**src/rtl/cordic_ci_ctrl.sv**
```systemverilog
// Custom-instruction front end for the free-running CORDIC pipeline: issues theta, tags samples, collects results.
// Latency: EVAL PIPE_LAT+2 cycles; PUSH/STAT/ready POP 1 cycle; POP on empty FIFO waits for the next batch exit.
// Backpressure: PUSH stalls (no done) while queued plus in-flight batch samples fill DEPTH; done waits for clk_en.
//
// Ports:
//   clk, reset      - clock and synchronous active-high reset
//   clk_en, start   - CI enable and request strobe (start honoured only with clk_en in IDLE)
//   n, dataa        - opcode (0 EVAL, 1 PUSH, 2 POP, 3 STAT) and theta operand
//   result, done    - CI result and one-cycle completion pulse
//   theta_out       - registered theta to the pipeline, 0 when nothing is issued
//   pipe_result     - pipeline output, valid PIPE_LAT cycles after the matching theta_out
module cordic_ci_ctrl #(
    parameter int PIPE_LAT = 46,
    parameter int DEPTH    = 8
) (
    input  logic        clk,
    input  logic        reset,
    input  logic        clk_en,
    input  logic        start,
    input  logic [1:0]  n,
    input  logic [31:0] dataa,
    output logic [31:0] result,
    output logic        done,
    output logic [31:0] theta_out,
    input  logic [31:0] pipe_result
);

    localparam int          AW      = $clog2(DEPTH);
    localparam int          CW      = AW + 1;
    localparam logic [CW:0] DEPTH_W = DEPTH[CW:0];
    localparam logic [31:0] QNAN    = 32'h7fc00000;

    localparam logic [1:0] OP_EVAL = 2'd0;
    localparam logic [1:0] OP_PUSH = 2'd1;
    localparam logic [1:0] OP_POP  = 2'd2;
    localparam logic [1:0] OP_STAT = 2'd3;

    typedef enum logic [1:0] {
        IDLE,
        WAIT_EVAL,
        WAIT_SPACE,
        WAIT_POP
    } state_t;

    state_t state_q, state_d;

    // Tag index k travels alongside the sample issued k cycles before the
    // current theta_out, so index PIPE_LAT lines up with pipe_result.
    logic [PIPE_LAT:0] tag_vld_q;
    logic [PIPE_LAT:0] tag_bat_q;

    logic [CW-1:0] inflight_q;
    logic [CW-1:0] fifo_count_q;
    logic [AW-1:0] wr_ptr_q;
    logic [AW-1:0] rd_ptr_q;
    logic [31:0]   mem [DEPTH];
    logic [31:0]   theta_hold_q;
    logic          done_q;

    logic          exit_vld;
    logic          fifo_push;
    logic          eval_exit;
    logic          fifo_empty;
    logic          space;
    logic [31:0]   fifo_head;
    logic [31:0]   stat_val;

    logic          issue;
    logic          issue_batch;
    logic [31:0]   issue_theta;
    logic          cmpl;
    logic [31:0]   cmpl_val;
    logic          fifo_pop;
    logic          latch_theta;

    assign exit_vld   = tag_vld_q[PIPE_LAT];
    assign fifo_push  = exit_vld & tag_bat_q[PIPE_LAT];
    assign eval_exit  = exit_vld & ~tag_bat_q[PIPE_LAT];
    assign fifo_empty = (fifo_count_q == '0);
    assign fifo_head  = mem[rd_ptr_q];
    // A batch exit moves a sample from in-flight to queued, so only a pop frees space.
    assign space      = ({1'b0, fifo_count_q} + {1'b0, inflight_q}) < DEPTH_W;
    assign stat_val   = {{(16-CW){1'b0}}, inflight_q, {(16-CW){1'b0}}, fifo_count_q};

    // done stays pending through clk_en-low cycles and shows on the first enabled one.
    assign done = done_q & clk_en;

    always_comb begin
        state_d     = state_q;
        issue       = 1'b0;
        issue_batch = 1'b0;
        issue_theta = dataa;
        cmpl        = 1'b0;
        cmpl_val    = result;
        fifo_pop    = 1'b0;
        latch_theta = 1'b0;

        case (state_q)
            IDLE: begin
                if (start && clk_en) begin
                    case (n)
                        OP_EVAL: begin
                            issue   = 1'b1;
                            state_d = WAIT_EVAL;
                        end
                        OP_PUSH: begin
                            if (space) begin
                                issue       = 1'b1;
                                issue_batch = 1'b1;
                                cmpl        = 1'b1;
                                cmpl_val    = '0;
                            end else begin
                                latch_theta = 1'b1;
                                state_d     = WAIT_SPACE;
                            end
                        end
                        OP_POP: begin
                            if (!fifo_empty) begin
                                cmpl     = 1'b1;
                                cmpl_val = fifo_head;
                                fifo_pop = 1'b1;
                            end else if (inflight_q != '0) begin
                                state_d = WAIT_POP;
                            end else begin
                                cmpl     = 1'b1;
                                cmpl_val = QNAN;
                            end
                        end
                        default: begin
                            cmpl     = 1'b1;
                            cmpl_val = stat_val;
                        end
                    endcase
                end
            end
            WAIT_EVAL: begin
                if (eval_exit) begin
                    cmpl     = 1'b1;
                    cmpl_val = pipe_result;
                    state_d  = IDLE;
                end
            end
            WAIT_SPACE: begin
                if (space) begin
                    issue       = 1'b1;
                    issue_batch = 1'b1;
                    issue_theta = theta_hold_q;
                    cmpl        = 1'b1;
                    cmpl_val    = '0;
                    state_d     = IDLE;
                end
            end
            WAIT_POP: begin
                if (!fifo_empty) begin
                    cmpl     = 1'b1;
                    cmpl_val = fifo_head;
                    fifo_pop = 1'b1;
                    state_d  = IDLE;
                end
            end
            default: state_d = IDLE;
        endcase
    end

    always_ff @(posedge clk) begin
        if (reset) begin
            state_q      <= IDLE;
            tag_vld_q    <= '0;
            tag_bat_q    <= '0;
            inflight_q   <= '0;
            fifo_count_q <= '0;
            wr_ptr_q     <= '0;
            rd_ptr_q     <= '0;
            theta_hold_q <= '0;
            theta_out    <= '0;
            result       <= '0;
            done_q       <= 1'b0;
        end else begin
            state_q   <= state_d;
            tag_vld_q <= {tag_vld_q[PIPE_LAT-1:0], issue};
            tag_bat_q <= {tag_bat_q[PIPE_LAT-1:0], issue & issue_batch};
            theta_out <= issue ? issue_theta : '0;

            if (latch_theta) begin
                theta_hold_q <= dataa;
            end
            if (cmpl) begin
                result <= cmpl_val;
            end
            done_q <= cmpl | (done_q & ~clk_en);

            if ((issue & issue_batch) && !fifo_push) begin
                inflight_q <= inflight_q + 1'b1;
            end else if (!(issue & issue_batch) && fifo_push) begin
                inflight_q <= inflight_q - 1'b1;
            end

            if (fifo_push && !fifo_pop) begin
                fifo_count_q <= fifo_count_q + 1'b1;
            end else if (!fifo_push && fifo_pop) begin
                fifo_count_q <= fifo_count_q - 1'b1;
            end
            if (fifo_push) begin
                wr_ptr_q <= wr_ptr_q + 1'b1;
            end
            if (fifo_pop) begin
                rd_ptr_q <= rd_ptr_q + 1'b1;
            end
        end
    end

    always_ff @(posedge clk) begin
        if (fifo_push) begin
            mem[wr_ptr_q] <= pipe_result;
        end
    end

endmodule
```
**config.mk**
```make
export PLATFORM = asap7
export DESIGN_NAME = cordic_ci_ctrl
export DESIGN_NICKNAME = d
export VERILOG_FILES = /design/src/rtl/cordic_ci_ctrl.sv
export SDC_FILE = /design/constraint.sdc
export NUM_CORES = 1
export LEC_CHECK = 0
export ABC_AREA = 1
export BUFFER_PORTS_ARGS = -buffer_cell BUFx2_ASAP7_75t_R
export CORE_MARGIN = 1
export CORE_UTILIZATION = 61
export CORNER = BC
export DETAILED_ROUTE_END_ITERATION = 8
export GPL_TIMING_DRIVEN = 1
export PLACE_DENSITY = 0.82
export REMOVE_ABC_BUFFERS = 1
export SLEW_MARGIN = 20
export SYNTH_ARGS = -nofsm -noshare
export SYNTH_HDL_FRONTEND = slang
export SYNTH_SLANG_ARGS = --single-unit
```
**constraint.sdc**
```tcl
# times in ps, capacitances in fF
create_clock -name clk -period 300 [get_ports clk]
set_input_delay 60 -clock clk [delete_from_list [all_inputs] [get_ports clk]]
set_output_delay 60 -clock clk [all_outputs]
set_load 2 [all_outputs]
```
======== After elaboration in Yosys (flattened, before gate mapping) ========
Memory sizes are Yosys's and may differ from the RTL's. A register that Yosys moved wholly into a read port is not among the register bits.
Index checks and enable logic that the tools add are counted.
Widths: inputs -> output; s select.
storage, ports and cells
  word-level logic and storage cells ...... 109
  memories kept ........................... 1
  bits in writable memories ............... 256
  bits of input ports ..................... 70
  register bits ........................... 207
operators by class
  magnitude comparators ................... 1
  multiplexer cells ....................... 48
  add/subtract/negate cells ............... 7
  equality and inequality tests ........... 15
  reduce and logical (&&, ||, !) cells .... 17
  bitwise logic cells ..................... 9
memories
  name  words  bits a word  read ports  clocked after memory_dff  write ports  line  source
  mem   8      32           1           1                         1            56    logic [31:0] mem [DEPTH];
operators by type and width
  cell                 count
  $mux 32              8
  $pmux 32 s4          1
  $pmux 32 s3          1
  $mux 1               17
  $mux 4               4
  $mux 2               7
  $ne 2x2->1 const B   5
  $ne 3x3->1 const B   3
  $add 4x1->4 const B  2
  $pmux 1 s2           4
  $pmux 2 s4           1
  $reduce_and 8->1     1
  $sub 4x1->4 const B  2
  $add 3x1->3 const B  2
  $eq 2x2->1 const B   3
  $mux 3               2
  $pmux 2 s3           1
  $reduce_and 6->1     1
  $add 4x4->5          1
  $and 1x1->1          5
  $logic_and 1x1->1    5
  $lt 5x4->1 const B   1
  $eq 2x1->1 const B   2
  $logic_not 2->1      2
  other kinds (11)     16

======== Longest topological paths before layout ========
Gate-level depths: netlist of run 1.
  word-level depth ........................ 11
  gate-level depth with buffers ........... 12
  depth with buffers taken out ............ 12

======== Worst setup path before layout of run 1 ========
OpenSTA, ideal clock, no wires.
  kind .................................... in2reg
  start ................................... input port n[1]
  end ..................................... register fifo_count_q[2]
  arrival ................................. 223.4 ps
  required time ........................... 286.0 ps
  cell stages on the path ................. 11
  buffers on the path ..................... 0
  slack ................................... 62.6 ps
  cell sequence ........................... INVx2 -> NOR2x2 -> INVx3 -> NOR2x2 -> NAND2x1 -> OAI21x1 -> NOR2x2 -> FAx1 -> XOR2x2 -> OAI21x1 -> AOI221x1
on the way
  cells in the longest elaborated chain, start to end .. 7
ends and longest elaborated chain
  item                                         line  source
  start: declaration                           20    input logic [1:0] n,
  $eq 2x2->1 (*)                               101   case (n)
  $mux 1 (*)                                   101
  $mux 1 (*)                                   100   if (start && clk_en) begin
  $pmux 1 s2 (*)                               98    case (state_q)
  $logic_not 1->1                              198   if (fifo_push && !fifo_pop) begin
  $logic_and 1x1->1                            198
  $mux 4 or $reduce_bool 2->1 (tied branches)  -
  end signal: assignment                       199   fifo_count_q <= fifo_count_q + 1'b1;
  end signal: assignment                       201   fifo_count_q <= fifo_count_q - 1'b1;
  end: declaration                             53    logic [CW-1:0] fifo_count_q;
Mark *: on every way between the ends. The rest lies on a longest branch, timed or not.
A chain may end at the register's enable or synchronous reset.

======== Worst setup path after layout of run 1 ========
  start ................................... register fifo_count_q[1]
  end ..................................... register result[9]
on the way
  cells in the longest elaborated chain, start to end .. 7
ends and longest elaborated chain
  item                               line      source
  $add 4x4->5                        82        assign space = ({1'b0, fifo_count_q} + {1'b0, inflight_q}) < DEPTH_W;
  $lt 5x4->1                         82
  $mux 1                             107, 144
  $pmux 1 s3                         101
  $mux 1                             100
  $pmux 1 s4                         98
  $reduce_and 6->1 (no source line)  -
  end signal: assignment             188       result <= cmpl_val;
  end: declaration                   22        output logic [31:0] result,
Parallel ways exist; a longest one is shown, timed or not. The select of a mux whose other input is x is not followed.

==> impl.org, run 1 <==
** Timing
- RSZ-0062 raised after global routing :: false
- The number of failing hold endpoints at the final stage came to 0.
- The number of pins exceeding their max-slew limit in the final report came to 0.
- The clock period could shrink to about 270 ps.
- Setup violations remaining at the end of the flow were counted as 0.
- At the pin with the least slew margin, the transition time is around 200 ps.
- For the final database, setup skew stands at 10.1 ps.
- Portion of the clock cycle consumed by the worst path in the final layout :: 89.8%
- Based on the critical path, the design can be clocked at up to roughly 3.7 GHz.
- For the final routed database, the setup TNS stands at 0 ps.
- Tightest slew margin relative to the limit :: roughly 39%

** Place
- Including well taps, the total number of placed cells is ~2400.
- Input and output buffers added on the ports amount to roughly 130.
- Routability congestion estimate from global placement :: 0.551
- In this run the cell area measured after placement is 302 um2.
- DP HPWL :: between 3 and 4 mm

** Finish
- Number of non-filler instances in the completed layout :: approximately 2500
- In the final layout, the share of cells above drive strength 1 is 26.5%.
- Summing all non-filler instances in the final layout gives an area of 313 um2.
- Relative to the synthesized area, the layout overhead comes to 5.91%.
- Antenna diode instance count :: 0
- In the final design database the tool counted roughly 2400 nets.

** Logic synthesis
- Async SR Flop Fraction :: 0%
- The most common cell in the synthesized netlist is DFFHQNx1.
- Leading cell types by count after synthesis :: 466 x DFFHQNx1, 334 x AO21x1, 315 x NAND2x1
- The synthesized design spends more area on one cell type than any other, namely DFFHQNx1.
- Area share of the largest cell type after synthesis :: between 40% and 50%
- Number of warnings printed during yosys synthesis :: 1
- The most used flip-flop cell after synthesis is DFFHQNx1.
- In this run the cell area of the synthesized design comes to 295 um2.
- Portion of the post-synthesis area used by sequential elements :: approximately 46%
- Biggest area contributors in the synthesized netlist :: DFFHQNx1 46%, AO21x1 9.9%, NAND2x1 9.3%
- Distinct cells, synth :: 35
- After synthesis the netlist holds a flip-flop and latch count of 466.
- Mean area per synthesized cell :: approximately 0.13 um2
- Gate count after technology mapping :: about 2300

** Global route
- Global-route wire length before repair :: a little under 9 mm
- For this run the aggregate overflow at the end of global routing stands at 0.
- Number of global-route vias before repair :: 17300
- Largest net degree at the start of global routing :: 82
- Gr usage total :: approximately 11%

** Critical path
- By instance count, the cell type seen most on the critical path is NAND2x1.
- Data on the critical path arrives at its endpoint at between 300 and 400 ps.
- On the worst path, the slowest cell contributes a delay of 66 ps.
- Worst reg-to-reg setup slack :: 31 ps
- STA classifies the critical path endpoint as a flip-flop.
- Startpoint kind of the worst setup timing path :: flip-flop
- The endpoint identified for the worst register-to-register timing path is result[9]$_SDFFE_PP0P_.
- Measured in cells, the most critical reg-to-reg path has a length of 10.
- CP max stage cell :: DFFHQNx1
- The critical path is of the flip-flop to flip-flop type.
- Top fanout value on the critical path :: 19
- Crit-path cells :: NAND2x1 > NAND2x1 > INVx1 > AOI21x1 > NAND2x2 > AND3x1 > NAND2x2 > INVx4 > NAND2x1 > AOI21x1
- Origin of the critical flop-to-flop path :: fifo_count_q[1]$_SDFFE_PP0P_
- Worst endpoint required time :: roughly 350 ps

** Power
- Share of total power in combinational logic :: 12.3%
- In this run the static leakage power is 0.201 uW.
- The analysis attributes to net switching a power of around 1200 uW.
- Total power for the finished layout comes to a little under 5000 uW.
- Across the VDD grid, the largest voltage drop is 14.3 mV.
- Switching share of power :: between 20 and 25%
- Clock network fraction of total power :: a little under two fifths
- For this design the ratio of total power to cell area is ~15000 nW/um2.
- Sequential cells account for between 50% and 60% of the total power.
- Internal power of the cells :: about 3600 uW

** Hold path
- Min-Delay Path Class :: input pin to flip-flop
- The startpoint identified for the worst hold timing path is reset.
- The worst hold path terminates at state_q[1]$_SDFFE_PP0P_.
- Cell depth of the worst hold path :: 2

** Floorplanning
- The die covers approximately 580 um2.
- Num ports :: approximately 140
- Vertical die dimension :: 24.0 um
- Once the floorplan was initialized, standard cells occupied between 60% and 70% of the core.
- From left edge to right edge, the die measures roughly 24 um.
- The initialized floorplan defines about 80 standard-cell rows.
- The core region is about 480 um2.

** Clock network
- TritonCTS built the clock tree.
- Counting the buffers created by CTS gives 23.
- Clock net sink count :: roughly 470
- Gates resized during post-CTS repair numbered 0.
- CTS built an H-tree with a depth of 1.
- Clock transition at the registers of the reported paths :: around 18 ps
- Hold repair after CTS inserted 0 buffers.
- The root buffer cell chosen for the clock tree is BUFx8.
- Later-pin clock latency in the skew report :: 75 ps
- No sink is reached through more buffers than the 3 on the longest clock path.
- Once the clock tree was built, the setup fixing pass inserted 0 buffers.

** Job
- Number of max-cap violations :: 0

** Drt
- For this run, design rule violations remaining after detail routing come to 0.
- Via Count :: approximately 19000
- The count of nets left with antenna violations once routing finished came out at 0.
- Dividing the detail-routed wire length by the instance count gives roughly 2.2 um.
- TritonRoute pass-1 iters :: 4
- Vias per std cell :: about 7.6
- After detailed routing, the total wire length is 5.43 mm.
- Iter 0 DRT Violations :: around 370

** Status
- The flow ran to the end, and the final reports show no timing, DRC or antenna violations.
-- metrics by stage --
step	hold WS (ps)	utilization [%]	setup slack, ps
CTS	3.95	65.2	39.0
floorplan	32.4	-	-569
detailed placement	33.1	63.0	41.1
finish	4.19	65.2	30.7
global placement	33.2	63.0	44.1
global route	4.29	65.2	25.7
-- cells by family after synthesis --
kind of cell / count (synthesis) / synth area share, %
adder cells (fa/ha/maj): 2 / 0.114
AO/OA/AOI/OAI: 735 / 24.8
XOR/XNOR: 2 / 0.109
buffers and inverters: 326 / 6.93
flip-flops: 466 / 46.0
AND/OR/NAND/NOR: 726 / 22.0
-- layout make-up --
class | instances | area, um2
clock inverters | 3 | 0.539
flip-flops and latches | 466 | 136
repair buffers | 179 | 15.0
clock buffers | 38 | 10.2
multi-input cells | 1465 | 140
well taps | 162 | 4.72
inverters | 153 | 6.88
fillers | 2348 | 167
-- flip-flops by register name, indices dropped and copies added, names as in the netlist, named ones only --
signal,flops
theta_out,32
fifo_count_q,4
tag_bat_q,47
result,32
rd_ptr_q,3
tag_vld_q,47
wr_ptr_q,3
inflight_q,4
theta_hold_q,32
mem,256
state_q,2
done_q,1
-- how the worst max path moves through the flow --
stage / cells after the start / from / endpoint / slack, ps
after floorplan: 7 / flip-flop / result[1]$_SDFFE_PP0P_ / -569
after global placement: 10 / clk_en / inflight_q[1]$_SDFFE_PP0P_ / 44
after detailed placement: 12 / n[1] / result[14]$_SDFFE_PP0P_ / 41
after CTS: 10 / fifo_count_q[1]$_SDFFE_PP0P_ / result[12]$_SDFFE_PP0P_ / 39
after global routing: 10 / fifo_count_q[1]$_SDFFE_PP0P_ / result[14]$_SDFFE_PP0P_ / 26
final: 10 / fifo_count_q[1]$_SDFFE_PP0P_ / result[9]$_SDFFE_PP0P_ / 31
-- per-layer routing --
metal	global-route usage, %	vias up	routed length [um]
M1	-	7384	-
M6	0	0	0
M2	28.5	10200	2190
M7	0	-	0
M3	22.2	1050	2550
M4	2.03	94	584
M5	1.76	0	111
-- worst max-delay path, delay by kind of cell, from the launching register on --
family / cells / cell delay [ps]
buf+inv: 2 / 40
compound gates: 2 / 24
flops: 1 / 66
simple gates: 6 / 108
-- power groups by stage --
stage	registers [uW]	clock network (uW)	logic, uW
2_1_floorplan	2540	0	444
5_1_grt	2460	1850	619
3_3_place_gp	2540	0	585
4_1_cts	2470	1790	593
3_5_place_dp	2540	0	591
6_report	2460	1780	594
-- cells in the final DEF, fill, tap and decap left out, types with 22 or more instances in the layout --
master	instances
AND3x1	36
AND2x2	101
OA21x2	256
NAND2x1	306
INVx1	145
NOR2x1	240
DFFHQNx1	465
AOI21x1	60
AO21x1	334
OAI21x1	52
BUFx6f	22
BUFx3	24
BUFx2	136
(Power assumes the default switching activity.)
==> inputs of run 2 (changes only) <==
==> constraint.sdc (replaced) <==
# times in ps, capacitances in fF
create_clock -name clk -period 300 [get_ports clk]
set_input_delay 30 -clock clk [delete_from_list [all_inputs] [get_ports clk]]
set_output_delay 30 -clock clk [all_outputs]
set_load 2 [all_outputs]
==> impl.org, run 2 (synthesis results as in run 1) <==
** Global route
- The number of global-route vias before repair was 17800 (+3.4%).
- Gr usage total :: 11.4% (+0.27 points)
- The remaining global-route overflow is 0 (unchanged).
- The pin count of the biggest net entering global routing is 89 (+8.5%).
- Global-route wire length before repair :: 8.92 mm (+2.6%)

** Drt
- The number of remaining DRC errors came to 0 (unchanged).
- The number of DRC markers in iteration 0 came to 367 (+0.27%).
- Via Count :: 19400 (+3.6%)
- The length of the first detailed-routing pass in iterations was 4 (unchanged).
- Vias per std cell :: 7.42 (-2.4%)
- Average wire per standard cell :: 2.13 um (-3.4%)
- Total detailed-routing wirelength :: 5.57 mm (+2.6%)
- The count of nets left with antenna violations after detail routing came to 0 (unchanged).

** Timing
- Setup skew after layout :: 8.10 ps (-2.01 ps)
- Setup repair after global routing left no endpoint under its margin.
- Worst hold slack :: 2.41 ps (-1.78 ps)
- Achievable clock frequency :: 3.50 GHz (-5.7%)
- The pin slew with the least headroom to its limit is 271 ps (+76.1 ps).
- The number of pins exceeding their max-slew limit in the final report is 0 (unchanged).
- Final Hold Violating Endpoints :: 0 (unchanged)
- The number of setup violations in the final report was 0 (unchanged).
- Portion of the clock cycle consumed by the worst path in the final layout :: 95.2% (+5.4 points)
- The minimum period implied by the final worst setup slack was 285 ps (+16.1 ps).
- Tightest slew margin relative to the limit :: 15.2% (-24 points)
- The total negative slack was 0 ps (unchanged).

** Critical path
- The critical path is of the flip-flop to flip-flop type.
- The data arrival time of the critical path came to 340 ps (+16 ps).
- The critical path ends at result[17]$_SDFFE_PP0P_.
- Depth of the worst register-to-register path :: 8 (-2)
- The reg-to-reg setup timing slack came to 15 ps (-16 ps).
- Worst setup EP type :: flip-flop
- Startpoint kind of the worst setup timing path :: flip-flop
- The largest driver fanout on the critical path came to 60 (+41).
- R2R Path End :: result[17]$_SDFFE_PP0P_
- Worst endpoint required time :: 354 ps (about the same)

** Finish
- Largest register by flop count :: mem
- Leaving out fill and tap cells, the most frequent cells in the layout are 465 x DFFHQNx1, 334 x AO21x1, 306 x NAND2x1.
- The number of antenna diodes was 0 (unchanged).
- The largest registers in the layout are mem: 256 flops, tag_bat_q: 47 flops, tag_vld_q: 47 flops.
- The final-stage net count was 2511 (+6.4%).
- Commonest non-fill, non-tap cell in the layout :: DFFHQNx1
- Flip-flop and latch area :: 136 um2 (unchanged)
- The number of flip-flops in the largest register was 256 (unchanged).
- Filler cell count :: 2282 (-2.8%)
- Multi-input logic area :: 140 um2 (unchanged)
- Area Overhead vs Synth :: 9.65%
- The fraction of final layout cells sized beyond drive strength 1 is 31.1% (+4.5 points).

** Clock network
- TritonCTS built the clock tree.
- The number of levels in the clock H-tree is 1 (unchanged).
- The TritonCTS buffer count came to 24 (+4.3%).
- The clock sink count came to 466 (unchanged).
- Maximum clock path buffer count :: 3 (unchanged)
- Cell at the root of the clock tree :: BUFx8
- Clock transition at the registers of the reported paths :: 16 ps (-2 ps)
- The latest clock arrival within the worst-skew pair came to 73 ps (-2 ps).

** Power
- Static leakage power :: 0.207 uW (+3.3%)
- Switching share of power :: 25.3% (+0.29 points)
- Net switching power of the design :: 1220 uW (+1.2%)
- Maximum vdd drop :: 12.1 mV (-16%)
- The fraction of power consumed by sequential logic came to 50.9% (about the same).
- The clock group share of total power came to 35.9% (-0.9 points).
- Internal power of the cells :: 3620 uW (-0.33%)
- Share of total power in combinational logic :: 13.1% (+0.8 points)
- Cell Pwr Density :: 14900 nW/um2 (-3.3%)

** Status
- The run finished with clean final reports.

** Floorplanning
- The I/O pin count is 135 (unchanged).
- The total core area came to 479 um2 (unchanged).
- The effective utilization at floorplan was 61.6% (unchanged).
- The width of the die was 24.0 um (unchanged).
- Site row count :: 81 (unchanged)
- The overall die height came to 24.0 um (unchanged).
- The floorplan die area was 576 um2 (unchanged).

** Place
- The number of port buffers is 134 (unchanged).
- DP HPWL :: 3.45 mm (+1.4%)
- The final weighted congestion of routability-driven global placement is 0.549 (-0.34%).

** Hold path
- Min-Delay Path Class :: input pin to flip-flop

** Job
- The number of max-capacitance violations reported was 0 (unchanged).
## run 2: worst min path at each step
stage / startpoint / to / slack [ps] / cells past startpoint
2_1_floorplan: reset / inflight_q[2]$_SDFFE_PP0P_ / 25 / 1
3_3_place_gp: tag_bat_q[26]$_SDFF_PP0_ / tag_bat_q[27]$_SDFF_PP0_ / 33 / 1
3_5_place_dp: tag_bat_q[44]$_SDFF_PP0_ / tag_bat_q[45]$_SDFF_PP0_ / 33 / 1
4_1_cts: pipe_result[9] / result[9]$_SDFFE_PP0P_ / 0.2 / 6
5_1_grt: pipe_result[3] / result[3]$_SDFFE_PP0P_ / 0.9 / 5
6_report: pipe_result[31] / result[31]$_SDFFE_PP0P_ / 2 / 6
## run 2: power by group through the flow
| stage | sequential, uW | combinational [uW] | clock, uW |
|---|---|---|---|
| after floorplan | 2540 | 444 | 0 |
| after global placement | 2540 | 584 | 0 |
| after detailed placement | 2540 | 590 | 0 |
| after CTS | 2470 | 635 | 1750 |
| after global routing | 2460 | 665 | 1810 |
| final | 2460 | 636 | 1740 |
## run 2: layout make-up
class | count | area share (%)
multi-input cells | 1465 | 43.1
clock buffers | 37 | 3.03
clock inverters | 5 | 0.275
repair buffers | 330 | 8.06
inverters | 153 | 2.13
well taps | 162 | 1.46
flip-flops and latches | 466 | 42.0
## run 2: timing repair
action | 4_1_cts | 5_1_grt
setup buffers | 0 | 0
resized for setup | 0 | 0
endpoints found under the hold margin | 340 | 2
hold buffers | 147 | 2
endpoints found under the setup margin | 0 | 0
## run 2: worst max-delay path, stage by stage (launching register included)
cell and delay (ps):
DFFHQNx3 54, BUFx3 31, AO21x1 38, AO21x1 16
AND2x2 14, AO21x1 17, NOR2x1 10, OAI21x1 8
AOI21x1 9
## run 2: per-stage QoR
step	instance area [um2]	util [%]	power (uW)	setup WS, ps	instances
after floorplan	282	-	2980	-569	2084
after global placement	302	63.0	3130	48.1	2427
after detailed placement	302	63.0	3130	45.2	2427
after CTS	324	67.5	4850	37.4	2616
after global routing	324	67.5	4940	27.8	2618
final	324	67.5	4840	14.5	2618
## run 2: per-layer routing
metal | GRT usage, % | wire, um | part of all wire [%]
M6 | 0 | 0 | 0
M2 | 28.5 | 2190 | 39
M7 | 0 | 0 | 0
M4 | 2.16 | 587 | 11
M5 | 1.37 | 89 | 1.6
M3 | 23.5 | 2700 | 49
==> inputs of run 3 (changes only) <==
- CORE_UTILIZATION: 61 -> 60
- PLACE_DENSITY: 0.82 -> 0.81
==> impl.org, run 3 (synthesis results as in run 1) <==
** Status
- Run status :: finished, final reports clean

** Global route
- The M3 global-route usage is 23.5% (-0.027 points).
- Largest net degree at the start of global routing :: 70 (-21%)
- The combined global-route utilization of all metal layers came to 11.4% (-0.060 points).
- Number of global-route vias before repair :: 18000 (+0.82%)
- The remaining global-route overflow was 0 (unchanged).
- The M4 track demand over resource in global routing came to 1.95% (-0.21 points).
- The global-route wire length before repair came to 8.91 mm (about the same).
- Most crowded layer after global routing :: M2
- The M2 capacity usage during global routing was 28.2% (-0.34 points).

** Timing
- Worst path setup slack after routing :: 27.1 ps (+12.6 ps)
- Max Slew Vio Count :: 0 (unchanged)
- Tightest slew margin relative to the limit :: 50.8% (+36 points)
- Number of setup violations in the final report :: 0 (unchanged)
- The minimum period implied by the final worst setup slack was 273 ps (-12.6 ps).
- Portion of the clock cycle consumed by the worst path in the final layout :: 91.0% (-4.2 points)
- The final setup skew was 8.54 ps (+0.446 ps).
- RSZ-0062 raised after global routing :: false
- Pin slew with the least headroom to its limit :: 158 ps (-114 ps)
- Final Hold Violating Endpoints :: 0 (unchanged)
- The achievable clock frequency came to 3.66 GHz (+4.6%).

** Finish
- Relative to the synthesized area, the layout overhead comes to 9.26%.
- Commonest cells after routing, fill and taps aside :: 465 x DFFHQNx1, 334 x AO21x1, 306 x NAND2x1
- The fraction of final layout cells sized beyond drive strength 1 came to 31.1% (unchanged).
- Largest register by flop count :: mem
- The final-stage net count came to 2511 (unchanged).
- Leaving out fill and tap cells, the most frequent cell in the layout is DFFHQNx1.
- The largest registers in the layout are mem: 256 flops, tag_bat_q: 47 flops, tag_vld_q: 47 flops.
- Antenna diode instance count :: 0 (unchanged)
- The number of flip-flops in the largest register is 256 (unchanged).
- The filler cell count in the final layout was 2355 (+3.2%).

** Critical path
- The setup path with the least slack is of type flip-flop to flip-flop.
- Worst reg-to-reg setup slack :: 27 ps (+13 ps)
- Top fanout value on the critical path :: 19 (-68%)
- Among cell families on the critical path, the largest total delay comes from simple AND/OR/NAND/NOR gates.
- The worst stage delay on the critical path was 65 ps (+11 ps).
- By instance count, the cell type seen most on the critical path is NAND2x1.
- Worst setup EP type :: flip-flop
- Worst Path Buf+Inv :: 2 (+1)
- The required time of the critical path was 358 ps (+4 ps).
- Worst Path Arrival :: 331 ps (-9 ps)
- The critical path goes through NAND2x1 > NAND2x1 > INVx1 > AOI21x1 > NAND2x2 > AND3x1 > NAND2x2 > INVx4 > NAND2x1 > AOI21x1.
- STA classifies the critical path startpoint as a flip-flop.
- CP max stage cell :: DFFHQNx1

** Place
- Routability congestion estimate from global placement :: 0.575 (+4.7%)
- The number of port buffers was 134 (unchanged).
- The half-perimeter wire length after placement came to 3.43 mm (-0.65%).
- Pre-CTS setup slack :: 32.9 ps (-12.3 ps)

** Floorplanning
- The floorplan die area is 585 um2 (+1.5%).
- The overall die height came to 24.2 um (+0.76%).
- The I/O pin count is 135 (unchanged).
- Site row count :: 81 (unchanged)
- The effective utilization at floorplan came to 61.0% (-0.60 points).
- Die width :: 24.2 um (+0.76%)
- Core area :: 484 um2 (+0.99%)

** Power
- Internal power of the cells :: 3520 uW (-2.7%)
- Cell Pwr Density :: 14700 nW/um2 (-1.9%)
- The highest ir drop seen on vdd is 6.41 mV (-47%).
- Switching share of power :: 25.6% (+0.35 points)
- Total chip power :: 4730 uW (-2.2%)
- The part of the total power dissipated in combinational logic was 13.5% (+0.4 points).
- Proportion of power drawn by flip-flops and latches :: 52.0% (+1.1 points)
- The standby leakage power is 0.206 uW (-0.62%).
- The clock group share of total power was 34.4% (-1.5 points).
- Net switching power of the design :: 1210 uW (-0.90%)

** Clock network
- In this run the clock root is driven by a BUFx8.
- The clock sink count is 466 (unchanged).
- The number of levels in the clock H-tree came to 1 (unchanged).
- The TritonCTS buffer count is 23 (-4.2%).
- CTS tree :: built
- The latest clock arrival within the worst-skew pair came to 73 ps (about the same).
- Maximum clock path buffer count :: 3 (unchanged)
- The clock input transition at the sequential cells of the worst setup and hold paths came to 18 ps (about the same).

** Drt
- Via Count :: 19500 (+0.30%)
- TritonRoute pass-1 iters :: 4 (unchanged)
- The number of remaining DRC errors is 0 (unchanged).
- The count of nets left with antenna violations after detail routing is 0 (unchanged).
- The routed length per placed instance came to 2.15 um (+1.1%).
- The via density per instance came to 7.44 (+0.30%).
- The number of DRC markers in iteration 0 is 353 (-3.8%).
- The total wire length after detailed routing came to 5.63 mm (+1.1%).

** Job
- The number of max-capacitance violations reported is 0 (unchanged).

** Hold path
- The min-delay analysis places its worst path in the category input pin to flip-flop.
-- run 3: cell type report --
type | instances | area [um2] | area share, %
multi-input combinational | 1465 | 140 | 43.2
sequential | 466 | 136 | 42.1
timing repair buffer | 331 | 26.1 | 8.09
clock buffer | 37 | 8.91 | 2.76
inverter | 153 | 6.88 | 2.13
tap | 162 | 4.72 | 1.46
clock inverter | 4 | 0.612 | 0.190
-- run 3: worst paths after layout --
path | cells after the start | startpoint | end
worst min-delay path | 5 | pipe_result[1] | mem[5][1]$_DFFE_PP_
worst max register to register | 10 | fifo_count_q[1]$_SDFFE_PP0P_ | result[10]$_SDFFE_PP0P_
worst min register to register | 1 | tag_vld_q[40]$_SDFF_PP0_ | tag_vld_q[41]$_SDFF_PP0_
worst max-delay path | 10 | fifo_count_q[1]$_SDFFE_PP0P_ | result[10]$_SDFFE_PP0P_
-- run 3: routing by layer --
layer,vias to the layer above,wire length [um]
M1,7688,-
M2,10700,2270
M3,1030,2710
M4,88,548
M5,0,102
M6,0,0
M7,-,0
-- run 3: worst reg2reg max path, stage delays in order, from the launching register on --
cell and delay (ps):
DFFHQNx1 65, NAND2x1 23, NAND2x1 12, INVx1 10, AOI21x1 14, NAND2x2 14
AND3x1 25, NAND2x2 24, INVx4 38, NAND2x1 24, AOI21x1 11
-- run 3: timing repair --
action,4_1_cts,5_1_grt
hold endpoints to repair,348,0
setup endpoints to repair,0,0
resized for setup,0,0
setup buffers,0,0
hold buffers,150,0
-- run 3: stage by stage --
stage	hold WS, ps	instances	TNS [ps]	cell area (um2)	util, %
after floorplan	24.7	2084	-23705	282	-
after global placement	33.0	2427	0	302	62.4
after detailed placement	33.1	2427	0	302	62.4
after CTS	0.0923	2618	0	323	66.6
after global routing	0.489	2618	0	323	66.6
final	1.35	2618	0	323	66.6
-- run 3: power by group through the flow --
stage	Combinational (uW)	Clock, uW	Sequential [uW]
floorplan	444	0	2540
detailed placement	594	0	2540
global placement	588	0	2540
CTS	640	1640	2460
global route	669	1700	2460
finish	641	1630	2460
